===== config.mk =====
export PLATFORM = asap7
export DESIGN_NAME = transpose_buffer_nxn
export DESIGN_NICKNAME = d
export VERILOG_FILES = /design/src/rtl/tb_pkg.sv /design/src/rtl/tb_mux_cell.sv /design/src/rtl/transpose_buffer_nxn.sv
export SDC_FILE = /design/constraint.sdc
export NUM_CORES = 1
export LEC_CHECK = 0
export BUFFER_PORTS_ARGS = -buffer_cell BUFx2_ASAP7_75t_R
export CAP_MARGIN = 5
export CORE_ASPECT_RATIO = 1.75
export CORE_MARGIN = 1
export CORE_UTILIZATION = 45
export CORNER = TC
export DETAILED_ROUTE_END_ITERATION = 10
export PLACE_DENSITY = 0.64
export SLEW_MARGIN = 20
export SYNTH_ARGS = -nofsm -noshare
export SYNTH_HDL_FRONTEND = slang
export SYNTH_HIERARCHICAL = 1
export SYNTH_MINIMUM_KEEP_SIZE = 0
export SYNTH_SLANG_ARGS = --single-unit

===== constraint.sdc =====
# times in ps, capacitances in fF
create_clock -name clock -period 743 [get_ports clock]
set_input_delay 0 -clock clock [delete_from_list [all_inputs] [get_ports clock]]
set_output_delay 0 -clock clock [all_outputs]
set_load 2 [all_outputs]

===== src/rtl/tb_pkg.sv =====
// Shared types for the N x N streaming transpose buffer.
// Holds the FSM state enum, shift-direction enum and bus width helper.
package tb_pkg;

    typedef enum logic [1:0] {
        FILL   = 2'd0,
        STREAM = 2'd1,
        DRAIN  = 2'd2
    } tb_state_e;

    typedef enum logic {
        ROW = 1'b0,
        COL = 1'b1
    } tb_dir_e;

    function automatic int bus_width(input int n, input int w);
        return n * w;
    endfunction

endpackage


===== src/rtl/tb_mux_cell.sv =====
// One storage cell of the transpose array: DATAWIDTH register with
// sync reset, shift enable and a row/column neighbour select.
// Ports: clock, reset, en (shift), sel (ROW/COL),
//        row_nb / col_nb (neighbour values), q (stored sample).
module tb_mux_cell
    import tb_pkg::*;
#(
    parameter int DATAWIDTH = 8
) (
    input  logic                 clock,
    input  logic                 reset,
    input  logic                 en,
    input  tb_dir_e              sel,
    input  logic [DATAWIDTH-1:0] row_nb,
    input  logic [DATAWIDTH-1:0] col_nb,
    output logic [DATAWIDTH-1:0] q
);

    always_ff @(posedge clock) begin
        if (reset) begin
            q <= '0;
        end else if (en) begin
            q <= (sel == ROW) ? row_nb : col_nb;
        end
    end

endmodule


===== src/rtl/transpose_buffer_nxn.sv =====
// N x N streaming transpose buffer: loads one row per beat and emits the
// previous block (transposed or bypassed) while the next one loads.
// Ports: clock, reset (sync, active-high); in_valid/in_ready/in_data/
//        in_mode input stream; flush drain request; out_valid/out_ready/
//        out_data/out_last output stream; busy = block resident or draining.
module transpose_buffer_nxn
    import tb_pkg::*;
#(
    parameter int DATAWIDTH = 8,
    parameter int N         = 8
) (
    input  logic                                 clock,
    input  logic                                 reset,
    input  logic                                 in_valid,
    output logic                                 in_ready,
    input  logic [bus_width(N, DATAWIDTH)-1:0]   in_data,
    input  logic                                 in_mode,
    input  logic                                 flush,
    output logic                                 out_valid,
    input  logic                                 out_ready,
    output logic [bus_width(N, DATAWIDTH)-1:0]   out_data,
    output logic                                 out_last,
    output logic                                 busy
);

    localparam int            CW   = (N > 1) ? $clog2(N) : 1;
    localparam logic [CW-1:0] LAST = CW'(N - 1);

    tb_state_e     state, state_nx;
    tb_dir_e       dir, dir_nx;
    logic [CW-1:0] cnt, cnt_nx;
    logic          mode_q, mode_q_nx;
    logic          pend, pend_nx;

    logic take;
    logic drain_beat;
    logic shift;
    logic blk_end;

    logic [N-1:0][DATAWIDTH-1:0] src;
    logic [DATAWIDTH-1:0]        cells [N][N];

    // Handshake decode
    always_comb begin
        in_ready  = 1'b1;
        out_valid = 1'b0;
        unique case (state)
            FILL: begin
                in_ready  = 1'b1;
                out_valid = 1'b0;
            end
            STREAM: begin
                in_ready  = out_ready;
                out_valid = in_valid;
            end
            DRAIN: begin
                in_ready  = 1'b0;
                out_valid = 1'b1;
            end
            default: begin
                in_ready  = 1'b1;
                out_valid = 1'b0;
            end
        endcase
    end

    assign take       = in_valid & in_ready;
    assign drain_beat = (state == DRAIN) & out_ready;
    assign shift      = take | drain_beat;
    assign blk_end    = shift & (cnt == LAST);

    // Zeros enter the load edge while draining
    assign src = (state == DRAIN) ? '0 : in_data;

    // Control next-state
    always_comb begin
        state_nx  = state;
        dir_nx    = dir;
        cnt_nx    = cnt;
        mode_q_nx = mode_q;
        pend_nx   = pend;

        // A flush with nothing loaded has nothing to drain
        if (flush && !(state == FILL && cnt == '0)) begin
            pend_nx = 1'b1;
        end

        if (take && cnt == '0) begin
            mode_q_nx = in_mode;
        end

        if (shift) begin
            cnt_nx = (cnt == LAST) ? '0 : cnt + CW'(1);
        end

        unique case (state)
            FILL: begin
                if (blk_end) begin
                    dir_nx   = tb_dir_e'(dir ^ mode_q);
                    state_nx = pend_nx ? DRAIN : STREAM;
                end
            end
            STREAM: begin
                if (blk_end) begin
                    dir_nx = tb_dir_e'(dir ^ mode_q);
                end
                // Drain only on a block boundary
                if (cnt_nx == '0 && pend_nx) begin
                    state_nx = DRAIN;
                end
            end
            DRAIN: begin
                if (blk_end) begin
                    state_nx = FILL;
                    dir_nx   = ROW;
                    cnt_nx   = '0;
                    pend_nx  = 1'b0;
                end
            end
            default: begin
                state_nx = FILL;
            end
        endcase
    end

    always_ff @(posedge clock) begin
        if (reset) begin
            state  <= FILL;
            dir    <= ROW;
            cnt    <= '0;
            mode_q <= 1'b0;
            pend   <= 1'b0;
        end else begin
            state  <= state_nx;
            dir    <= dir_nx;
            cnt    <= cnt_nx;
            mode_q <= mode_q_nx;
            pend   <= pend_nx;
        end
    end

    // Array: ROW shifts toward row 0, COL shifts toward column 0.
    // Loading in one direction and reading in the other transposes.
    for (genvar r = 0; r < N; r++) begin : g_row
        for (genvar c = 0; c < N; c++) begin : g_col
            logic [DATAWIDTH-1:0] row_nb;
            logic [DATAWIDTH-1:0] col_nb;

            if (r == N - 1) begin : g_row_edge
                assign row_nb = src[c];
            end else begin : g_row_in
                assign row_nb = cells[r+1][c];
            end

            if (c == N - 1) begin : g_col_edge
                assign col_nb = src[r];
            end else begin : g_col_in
                assign col_nb = cells[r][c+1];
            end

            tb_mux_cell #(
                .DATAWIDTH(DATAWIDTH)
            ) u_cell (
                .clock  (clock),
                .reset  (reset),
                .en     (shift),
                .sel    (dir),
                .row_nb (row_nb),
                .col_nb (col_nb),
                .q      (cells[r][c])
            );
        end
    end

    // Far edge of the array is the output beat
    always_comb begin
        out_data = '0;
        for (int k = 0; k < N; k++) begin
            if (dir == ROW) begin
                out_data[k*DATAWIDTH +: DATAWIDTH] = cells[0][k];
            end else begin
                out_data[k*DATAWIDTH +: DATAWIDTH] = cells[k][0];
            end
        end
    end

    assign out_last = (state != FILL) && (cnt == LAST);
    assign busy     = (state != FILL) || pend;

endmodule


=== Word-level counts from Yosys, hierarchy flattened ===
Cells that the tools add are included.

* Add/subtract/negate cells: 1
* Multiply operators: 0
* Div/mod/pow operators: 0
* Order comparisons: 0
* Equal/unequal tests: 7
* Shift-type cells: 0
* Multiplexer cells: 88
* Bitwise operators: 5
* Reductions and logical operators: 15

{| class="wikitable"
|+ Operators with widths
! kind !! count
|-
| $mux W8 || 70
|-
| $mux W64 || 1
|-
| $mux W3 || 4
|-
| $mux W2 || 4
|-
| $logic_not A3 Y1 || 2
|-
| $ne A2 B2 Y1 const B || 3
|-
| $pmux W1 S2 || 3
|-
| $pmux W2 S3 || 1
|-
| $reduce_and A3 Y1 || 2
|-
| $logic_and A1 B1 Y1 || 5
|-
| $mux W1 || 5
|-
| $reduce_bool A2 Y1 || 2
|-
| $add A3 B1 Y3 const B || 1
|-
| $and A1 B1 Y1 || 3
|-
| $eq A3 B3 Y1 const B || 1
|-
| $eq A2 B1 Y1 const B || 1
|-
| $eq A2 B2 Y1 const B || 1
|-
| $logic_not A2 Y1 || 1
|-
| $ne A2 B1 Y1 const B || 1
|-
| $reduce_or A2 Y1 || 1
|-
| $logic_not A1 Y1 || 1
|-
| $logic_or A1 B1 Y1 || 1
|-
| $or A1 B1 Y1 || 1
|-
| $xor A1 B1 Y1 || 1
|}

* Flip-flop bits (word level): 520
* Latch bits: 0
* Memory bits (writable): 0
* ROM bits: 0
* Input port bits: 70
* Logic and storage cells: 185
* Memories: 0

=== Longest topological paths before layout ===
Gate-level depths: netlist of the first run.

* Depth after elaboration: 9
* Gate-level depth with buffers: 8

=== Modules after synthesis ===
Netlist of the first run, hierarchy kept.

{| class="wikitable"
|+ By module, submodules not included
! module !! times used !! cells each !! area each (µm²) !! seq. area each (µm²)
|-
| tb_mux_cell || 64 || 52 || 6.590 || 2.333
|-
| transpose_buffer_nxn || 1 || 261 || 24.290 || 2.333
|}

=== Worst setup path before layout of the first run ===
No wires, ideal clock.

* Kind: reg2reg
* Start point: register state[1]
* End point: register g_row[0].g_col[0].u_cell.q[0]
* Arrival: 501.3 ps
* Required time: 725.3 ps
* Setup slack: 224.1 ps
* Stages on the path, launching flop included: 7
* Cells stage by stage: DFFHQNx1 -> INVx4 -> AND3x1 -> AO221x2 -> INVx5 -> INVx1 -> AOI211x1

* Cells in the longest elaborated chain, start to end: 4
* Elaborated cells between the ends (all ways): 6
* Those cells by class: eq/ne (2); mux (1); bitwise (3)

{| class="wikitable"
|+ Ends and longest elaborated chain
! what !! RTL line !! text
|-
| start, declared || transpose_buffer_nxn.sv:29 || <nowiki>tb_state_e state, state_nx;</nowiki>
|-
| start signal, assigned || transpose_buffer_nxn.sv:134 || <nowiki>state <= state_nx;</nowiki>
|-
| $eq A2 B2 Y1 or $eq A2 B1 Y1 (tied branches) || transpose_buffer_nxn.sv:47, transpose_buffer_nxn.sv:68 ||
|-
| $pmux W1 S2 || transpose_buffer_nxn.sv:47 || <nowiki>unique case (state)</nowiki>
|-
| $and A1 B1 Y1 || transpose_buffer_nxn.sv:67 || <nowiki>assign take = in_valid & in_ready;</nowiki>
|-
| $or A1 B1 Y1 (*) || transpose_buffer_nxn.sv:69 || <nowiki>assign shift = take | drain_beat;</nowiki>
|-
| via shift || transpose_buffer_nxn.sv:37 || <nowiki>logic shift;</nowiki>
|-
| end signal, assigned || tb_mux_cell.sv:23 || <nowiki>q <= (sel == ROW) ? row_nb : col_nb;</nowiki>
|-
| end, declared || tb_mux_cell.sv:16 || <nowiki>output logic [DATAWIDTH-1:0] q</nowiki>
|}

Mark *: on every way through the listed nets, which the timed path passes. The rest lies on a longest branch.
A chain may end at the register's enable or synchronous reset.

=== Worst setup path after layout of the first run ===
* Start point: register dir
* End point: output out_data[42]

* Cells in the longest elaborated chain, start to end: 1

{| class="wikitable"
|+ Ends and longest elaborated chain
! what !! RTL line !! text
|-
| start, declared || transpose_buffer_nxn.sv:30 || <nowiki>tb_dir_e dir, dir_nx;</nowiki>
|-
| start signal, assigned || transpose_buffer_nxn.sv:135 || <nowiki>dir <= dir_nx;</nowiki>
|-
| $mux W8 || transpose_buffer_nxn.sv:179 || <nowiki>if (dir == ROW) begin</nowiki>
|-
| end, declared || transpose_buffer_nxn.sv:21 || <nowiki>output logic [bus_width(N, DATAWIDTH)-1:0] out_data,</nowiki>
|}

No other way between the ends.

==> impl_metrics.yaml, run 1 <==
timing:
  hold_viol: 0
  maxSlewViolCount: 0
  worst_pin_slew_ps: 261
  clock_skew_ps: 13.9
  relSlewSlack_pct: 18.3
  setup_tns_ps: 0
  rsz0062_at_grt: "false"
  min_period_over_period_pct: 65.6
  setup_viol: 0
  max_freq_ghz: 2.05
  period_needed_ps: 488
setup_path:
  crit_path_end_kind: "output pin"
  start_kind: "register"
  rr_worst_depth: 8
  cp_cell_sequence: "INVx4 -> BUFx10 -> BUFx24 -> AO21x1 -> BUFx2"
  crit_family: "buffers and inverters"
  cp_num_buf_inv: 4
  crit_path_start: "dir$_SDFFE_PP0P_"
  cp_data_required_time_ps: 743
  worst-endpoint-arrival_ps: 488
  crit_end: "out_data[42]"
  crit_fanout: 115
  crit_type: "register to output pin"
  r2r_setup_slack_ps: 259
  reg2reg_to: "g_row[6].g_col[7].u_cell/q[2]$_SDFFE_PP0P_"
  path_depth: 5
  slowest_delay_ps: 72
  reg2reg_from: "state[1]$_SDFFE_PP0P_"
  critPathSlowestCell: "BUFx10"
hold_path:
  hold_path.class: "primary input to register"
routing:
  drt_wl_total_um: 9890
  route.detailed.drc: 0
  wl_per_cell_um: 2.39
  num_vias: 29054
  vias_per_cell: 7.02
  drt-initial-drc-count: 767
  drtAntennaViolNets: 0
  dr.pass1.iters: 6
synth:
  synth_area_leaders: "DFFHQNx1, AOI211x1, OA211x2"
  synth_comb_area_leader: "compound AO/OA/AOI/OAI gates"
  synthAdderAreaFrac_pct: 0
  synth_seq_cells: 520
  yosysWarningCount: 96
  synth_nets: 3659
  postSynthCellCount: 3589
  netlist.area_leader.share_pct: 34.0
  synth_compound_gate_area_share_pct: 34.9
  yosys.area.top_type: "DFFHQNx1"
  synth_area_um2: 446
  yosys.area_share.simple_pct: 13.0
  syn_avg_cell_area_um2: 0.124
  synth.distinct_cells: 25
  ys_seq_area_share_pct: 34.0
  synth_xor_area_share_pct: 0.0360
clock_tree:
  clk_pin_slew_ps: 19
  numCtsBuffers: 27
  worstSkewPairLatency_ps: 105
  cts_hold_buffers: 240
  htreeDepth: 1
  clockBufferDepth: 3
  cts_setup_buffers: 0
  cts_root_buf: "BUFx8"
  cts_tree: "done"
  clock_sinks: 520
grt:
  grt_start_max_net_pins: 223
  grt_pass1_vias: 26515
  grt_pass1_wl_um: 14700
  grt_usage_pct: 10.3
  gr-total-overflow: 0
run:
  drv_cap: 0
power_and_ir_drop:
  irDropWorstVdd_mv: 1.76
  leakagePower_nw: 344
  powerDensity_nw_per_um2: 3940
die:
  core_area_um2: 982
  start_util_pct: 45.4
  die_x_um: 25.8
  die_h_um: 43.6
  fp-row-count: 153
  pin_count: 138
  die_area_um2: 1130
run_status:
  status: "completed"
cells_and_area:
  mostFrequentLayoutCells: "INVx1, DFFHQNx1, NAND2x1, AOI211x1, OA211x2"
  drive_gt1_share_pct: 28.9
  diodes: 0
  syn_to_final_growth_pct: 4.73
  layout.cells.most_common: "INVx1"
  finalNetCount: 3885
  utilization_pct: 47.6
  stdcell_area_um2: 467
  layout.cells.non_filler: 4141
placement:
  gp_congestion: 0.641
  dp.cells: 3847
  hpwl_um: 7190
  io_buffers: 137
  dpl-instance-area_um2: 436
==> cell families after synthesis <==
logic type	Yosys count
compound gates	1093
xor+xnor	1
buf+inv	1314
flops	520
simple gates	661
==> area by class of cell <==
cell class | instances | area (um^2)
clock inverters | 7 | 0.860
well taps | 306 | 8.92
clock buffers | 42 | 10.9
inverters | 1102 | 48.4
repair buffers | 409 | 32.6
fillers | 5044 | 514
flip-flops and latches | 520 | 152
multi-input cells | 1755 | 214
==> sequential cells by signal (all words and copies together), names as in the netlist <==
signal                cells
dir                       1
state                     2
pend                      1
cnt                       3
g_row.g_col.u_cell/q    512
mode_q                    1
==> worst min-delay path, cell delays in order <==
cell,delay (ps)
BUFx2,15
BUFx2,17
BUFx2,17
AND2x2,18
BUFx2,18
NAND2x1,8
OA211x2,23
AOI211x1,9
==> metrics by stage <==
stage	setup slack, ps	hold slack, ps	power [W]
after detailed placement	315	41.0	0.00124
after global routing	231	1.54	0.00189
after floorplan	224	-4.31	0.00119
final	255	7.61	0.00184
after CTS	288	0.0253	0.00185
after global placement	311	40.9	0.00124
==> power breakdown <==
group / switching (W) / internal [W]
registers: 0.0000386 / 0.000886
logic: 0.000173 / 0.000138
clock network: 0.000292 / 0.000312
total: 0.000503 / 0.00134
==> worst min path at each step <==
stage	end	cells after the start	slack (ps)	startpoint
6_report	g_row[4].g_col[7].u_cell/q[0]$_SDFFE_PP0P_	8	8	in_data[32]
5_1_grt	g_row[4].g_col[7].u_cell/q[7]$_SDFFE_PP0P_	8	2	in_data[39]
4_1_cts	g_row[7].g_col[7].u_cell/q[5]$_SDFFE_PP0P_	8	0.03	in_data[61]
3_5_place_dp	mode_q$_SDFFE_PP0P_	3	41	in_mode
3_3_place_gp	mode_q$_SDFFE_PP0P_	3	41	in_mode
2_1_floorplan	cnt[1]$_SDFF_PP0_	1	-4	reset
==> metal layers <==
metal	track usage (%)	vias up	wire length [um]
M1	-	12070	-
M2	19.3	15961	3270
M3	26.1	883	5890
M4	0.983	128	428
M5	2.14	6	272
M6	0	6	1
M7	0.245	-	27
==> cell usage after synthesis <==
| library cell | n |
|---|---|
| BUFx4f | 1 |
| OR3x1 | 6 |
| BUFx2 | 83 |
| AOI211x1 | 513 |
| XNOR2x2 | 1 |
| OR4x1 | 1 |
| AO221x1 | 1 |
| AND4x1 | 2 |
| NOR2x1 | 3 |
| AO221x2 | 2 |
| DFFHQNx1 | 520 |
| BUFx12f | 64 |
| AO21x1 | 59 |
| INVx1 | 1100 |
| OA211x2 | 513 |
| AND5x1 | 1 |
| BUFx6f | 64 |
| NAND2x1 | 515 |
| AND3x1 | 6 |
| AND2x2 | 127 |
| INVx5 | 1 |
| AOI21x1 | 1 |
| OA21x2 | 3 |
| INVx4 | 1 |
| AO22x1 | 1 |
Power figures use the tool's default switching activity.
==> run 2: changes to the inputs <==
- ABC_AREA: not set -> 1
- clock period: 743 -> 490 ps (I/O delays scaled with it)
==> impl_metrics.yaml, run 2 <==
run_status:
  status: "completed"
setup_path:
  crit_path_end_kind: "register"
  cp_data_required_time_ps: 588
  start_kind: "register"
  crit_family: "buffers and inverters"
  crit_fanout: 26
  cp_cell_sequence: "INVx4 -> AND3x4 -> INVx2 -> NAND2x2 -> BUFx6f -> BUFx3 -> INVx6 -> AOI21x1 -> BUFx2 -> AOI21x1 -> BUFx2"
  slowest_delay_ps: 83
  worst-endpoint-arrival_ps: 515
  critPathSlowestCell: "DFFHQNx1"
  cp_num_buf_inv: 7
  crit_type: "register to register"
synth:
  postSynthCellCount: 3663
  dominantRegCellSynth: "DFFHQNx1"
  ys_seq_area_share_pct: 32.7
  syn_avg_cell_area_um2: 0.127
  synth_most_common_cell: "AOI21x1"
  synth.distinct_cells: 26
  synth_nets: 3733
  netlist_top_cells_count: "AOI21x1, INVx1, NAND2x1, DFFHQNx1, OAI21x1"
  netlist.area_leader.share_pct: 32.7
  async_flop_share_pct: 0
  yosysWarningCount: 96
  yosys.area.top_type: "DFFHQNx1"
  synth_area_um2: 464
  synth_area_leaders: "DFFHQNx1, AOI21x1, OAI21x1"
  synth_seq_cells: 520
timing:
  hold_viol: 0
  worst_slack_ps: 72.5
  setup_viol: 0
  rsz0062_at_grt: "false"
  hold_ws_ps: 7.06
  clock_skew_ps: 11.9
  worst_pin_slew_ps: 242
  period_needed_ps: 417
  setup_tns_ps: 0
  relSlewSlack_pct: 24.4
  maxSlewViolCount: 0
  max_freq_ghz: 2.40
  min_period_over_period_pct: 85.2
power_and_ir_drop:
  powerDensity_nw_per_um2: 5890
  p_int_w: 0.00207
  p_seq_share_pct: 46.0
  leakagePower_nw: 407
  comb_power_share_pct: 20.7
  power_w: 0.00298
  clkPwrFrac_pct: 33.3
  p_sw_w: 0.000903
  netSwitchingFraction_pct: 30.3
  irDropWorstVdd_mv: 2.95
die:
  start_util_pct: 45.5
  die_area_um2: 1170
  pin_count: 138
  die_h_um: 44.5
  die_x_um: 26.3
  fp-row-count: 156
  core_area_um2: 1020
placement:
  dp_slack_ps: 117
  io_buffers: 137
  gp_congestion: 0.596
  hpwl_um: 9100
cells_and_area:
  mostFrequentLayoutCells: "AOI21x1, BUFx2, INVx1, NAND2x1"
  largest_reg_flops: 512
  diodes: 0
  drive_gt1_share_pct: 23.4
  top_register: "g_row.g_col.u_cell/q"
  syn_to_final_growth_pct: 9.06
  finalNetCount: 4201
  reg.largest.list: "g_row.g_col.u_cell/q: 512 flops, cnt: 3 flops, state: 2 flops"
  layout.cells.most_common: "AOI21x1"
  fillers: 5331
clock_tree:
  cts_tree: "done"
  clock_sinks: 520
  htreeDepth: 1
  clockBufferDepth: 3
  clk_pin_slew_ps: 18
  cts_setup_buffers: 0
  cts_root_buf: "BUFx8"
  numCtsBuffers: 28
  worstSkewPairLatency_ps: 105
run:
  drv_cap: 0
routing:
  drt_wl_total_um: 11400
  wl_per_cell_um: 2.55
  drtAntennaViolNets: 0
  route.detailed.drc: 0
  drt-initial-drc-count: 472
  vias_per_cell: 6.88
  dr.pass1.iters: 3
  num_vias: 30722
hold_path:
  hold_path.class: "primary input to register"
grt:
  gr-total-overflow: 0
  grt_pass1_wl_um: 17000
  grt_usage_pct: 11.7
  grt_start_max_net_pins: 72
  grt_pass1_vias: 29218
run 2: cell count changes after synthesis, moves of 65 or more:
| cell | before | now |
|---|---|---|
| AOI211x1 | 513 | 0 |
| AOI21x1 | 1 | 1030 |
| INVx1 | 1100 | 525 |
| INVx2 | 0 | 65 |
| OA211x2 | 513 | 2 |
| OAI21x1 | 0 | 518 |
run 2: metrics by stage:
step / utilization (%) / instances / area, um^2
CTS: 49.6 / 4465 / 506
global placement: 45.5 / 4020 / 464
finish: 49.6 / 4465 / 506
floorplan: - / 3663 / 466
detailed placement: 45.5 / 4020 / 464
global route: 49.6 / 4465 / 506
run 2: timing repair:
item / 4_1_cts / 5_1_grt
hold endpoints to repair: 128 / 0
hold buffers: 393 / 0
resized for setup: 0 / 0
run 2: area by class of cell:
type	instances	area, um^2	share of cell area [%]
Multi-Input combinational cell	2275	245	48.5
Sequential cell	520	152	30.0
Timing Repair Buffer	587	45.7	9.04
Inverter	719	40.9	8.09
Clock buffer	43	11.9	2.36
Tap cell	312	9.10	1.80
Clock inverter	9	1.05	0.208
run 2: logic make-up (layout without fill, tap and decap cells):
group / count (synthesis) / in the layout / synth area share, %
compound gates: 1609 / 1609 / 40.1
simple gates: 663 / 663 / 12.7
buf+inv: 868 / 1358 / 14.4
xor+xnor: 3 / 3 / 0.104
flops: 520 / 520 / 32.7
run 2: per-layer routing:
metal  routed length, um  track usage [%]
M7                     0                0
M6                     0                0
M5                   410             2.93
M4                   424             1.25
M3                  7310             31.7
M2                  3250             19.1
run 2: final timing paths:
| path | from | to | slack, ps | cells after the start |
|---|---|---|---|---|
| min | in_data[7] | g_row[0].g_col[7].u_cell/q[7]$_SDFFE_PP0P_ | 7 | 8 |
| max | state[1]$_SDFFE_PP0P_ | g_row[7].g_col[7].u_cell/q[6]$_SDFFE_PP0P_ | 73 | 11 |
| min reg2reg | g_row[2].g_col[5].u_cell/q[2]$_SDFFE_PP0P_ | g_row[1].g_col[5].u_cell/q[2]$_SDFFE_PP0P_ | 64 | 3 |
| max reg2reg | state[1]$_SDFFE_PP0P_ | g_row[7].g_col[7].u_cell/q[6]$_SDFFE_PP0P_ | 73 | 11 |
run 2: tightest hold or removal path, delay by kind of cell:
family | cells | cell delay [ps]
buffers and inverters | 5 | 85
AND/OR/NAND/NOR | 2 | 30
AO/OA/AOI/OAI | 1 | 10
run 2: power by group through the flow:
stage	sequential, W	combinational [W]	clock [W]
4_1_cts	0.00137	0.000617	0.000999
3_3_place_gp	0.00141	0.000565	0
5_1_grt	0.00137	0.000647	0.00103
3_5_place_dp	0.00141	0.000568	0
2_1_floorplan	0.00141	0.000513	0
6_report	0.00137	0.000617	0.000993
==> run 3: changes to the inputs <==
- PLACE_DENSITY: 0.64 -> 0.65
- SYNTH_HIERARCHICAL: 1 -> not set
- SYNTH_MINIMUM_KEEP_SIZE: 0 -> not set
==> impl_metrics.yaml, run 3 <==
grt:
  grt_start_max_net_pins: 166
  grt_pass1_vias: 26031
  grt_usage_pct: 10.1
  gr-total-overflow: 0
  grt_pass1_wl_um: 13400
synth:
  netlist.area_leader.share_pct: 38.7
  synth_most_common_cell: "DFFHQNx1"
  ys_seq_area_share_pct: 38.7
  dominantRegCellSynth: "DFFHQNx1"
  syn_avg_cell_area_um2: 0.127
  synth_area_um2: 392
  netlist_top_cells_count: "DFFHQNx1, OA211x2, NOR2x1, INVx1, AO221x1"
  postSynthCellCount: 3086
  synth.distinct_cells: 23
  synth_nets: 3156
  yosys.area.top_type: "DFFHQNx1"
  async_flop_share_pct: 0
  synth_seq_cells: 520
  yosysWarningCount: 1
  synth_area_leaders: "DFFHQNx1, OA211x2, AO221x1"
routing:
  drtAntennaViolNets: 0
  dr.pass1.iters: 5
  dr_wl_m4_um: 776
  vias_per_cell: 8.25
  wl_per_cell_um: 2.45
  m3_wirelength_um: 4850
  num_vias: 29106
  drt-initial-drc-count: 1647
  wl_m2_um: 2850
  drt_wl_total_um: 8670
  route.detailed.drc: 0
die:
  die_area_um2: 997
  start_util_pct: 45.3
  die_x_um: 24.3
  die_h_um: 41.0
  fp-row-count: 144
  core_area_um2: 865
  pin_count: 138
cells_and_area:
  utilization_pct: 49.1
  reg.largest.list: "g_row.g_col.u_cell.q: 512 flops, cnt: 3 flops, state: 2 flops"
  finalNetCount: 3291
  top_register: "g_row.g_col.u_cell.q"
  mostFrequentLayoutCells: "DFFHQNx1, OA211x2, NOR2x1, BUFx2, INVx1"
  diodes: 0
  largest_reg_flops: 512
  layout.cells.non_filler: 3530
  layout.cells.most_common: "DFFHQNx1"
  drive_gt1_share_pct: 31.8
  syn_to_final_growth_pct: 8.36
clock_tree:
  cts_tree: "done"
  clockBufferDepth: 3
  cts_root_buf: "BUFx8"
  cts_setup_buffers: 0
  worstSkewPairLatency_ps: 103
  htreeDepth: 1
  clock_sinks: 520
  numCtsBuffers: 27
  cts_resized: 0
  clk_pin_slew_ps: 20
power_and_ir_drop:
  leakagePower_nw: 352
  powerDensity_nw_per_um2: 6510
  irDropWorstVdd_mv: 2.67
run:
  drv_cap: 0
timing:
  hold_ws_ps: 6.66
  maxSlewViolCount: 0
  clock_skew_ps: 10.5
  rsz0062_at_grt: "false"
  period_needed_ps: 468
  setup_tns_ps: 0
  setup_viol: 0
  hold_viol: 0
  worst_slack_ps: 21.9
  max_freq_ghz: 2.14
  min_period_over_period_pct: 95.5
  worst_pin_slew_ps: 224
  relSlewSlack_pct: 29.9
placement:
  hpwl_um: 5320
  dp_slack_ps: 107
  io_buffers: 137
  dp.cells: 3216
  gp_congestion: 0.546
setup_path:
  crit_fanout: 80
  crit_path_end_kind: "output pin"
  start_kind: "register"
  cp_data_required_time_ps: 490
  worst-endpoint-arrival_ps: 468
  crit_type: "register to output pin"
hold_path:
  hold_path.class: "primary input to register"
run_status:
  status: "completed"
run 3: cell count changes after synthesis, moves of 111 or more:
cell / delta
INVx1: -138
AND2x2: -112
AND3x1: +111
BUFx2: +308
OAI21x1: -512
AOI21x1: -1022
NAND2x1: -372
NOR2x1: +449
AO221x1: +367
OA211x2: +503
AO21x1: +137
run 3: kinds of logic (layout without fill, tap and decap cells):
kind of cell / count (synthesis) / count (layout) / share of synthesized area (%)
flip-flops: 520 / 520 / 38.7
XOR/XNOR: 3 / 3 / 0.123
buffers and inverters: 736 / 892 / 10.9
AND/OR/NAND/NOR: 736 / 736 / 16.6
AO/OA/AOI/OAI: 1091 / 1091 / 33.7
run 3: path summary, 6_finish.rpt:
path,slack [ps],cells after the start,to,startpoint
worst max-delay path,22,4,out_data[50],dir$_SDFFE_PP0P_
worst min-delay path,7,6,g_row[7].g_col[0].u_cell.q[4]$_SDFFE_PP0P_,in_data[4]
worst max register to register,62,10,g_row[7].g_col[7].u_cell.q[3]$_SDFFE_PP0P_,state[0]$_SDFFE_PP0P_
worst min register to register,76,2,g_row[0].g_col[0].u_cell.q[6]$_SDFFE_PP0P_,g_row[0].g_col[0].u_cell.q[6]$_SDFFE_PP0P_
run 3: repair_timing:
item                                   in CTS  in global routing
endpoints found under the hold margin     128                  0
hold buffers                              260                  0
setup endpoints to repair                   0                  0
run 3: layer usage:
metal	vias to the layer above	global-route usage, %	part of all wire, %
M2	15688	21.3	33
M3	1971	24.2	56
M6	0	0	0
M7	-	0	0
M1	11275	-	-
M5	0	1.64	2.1
M4	172	1.20	9.0
run 3: per-stage QoR:
step                power [W]  cell area, um^2
global placement      0.00182              392
CTS                   0.00277              423
finish                0.00277              425
floorplan             0.00177              392
global route          0.00283              425
detailed placement    0.00183              392
run 3: final cells by class:
cell class / instances / area (um^2)
clock buffers: 46 / 11.6
multi-input cells: 1830 / 198
flip-flops and latches: 520 / 152
clock inverters: 4 / 0.642
well taps: 288 / 8.40
inverters: 390 / 17.3
fillers: 4209 / 440
repair buffers: 452 / 37.4
run 3: where the power goes:
part / leakage [nW] / internal (W) / switching, W
Sequential: 118 / 0.00134 / 0.0000569
Clock: 18.5 / 0.000499 / 0.000446
Combinational: 216 / 0.000228 / 0.000190
run 3: worst max-delay path, stage by stage (launching register included):
cell and delay [ps]:
DFFHQNx3 104, BUFx10 50, BUFx24 67, AO21x1 43, BUFx2 24
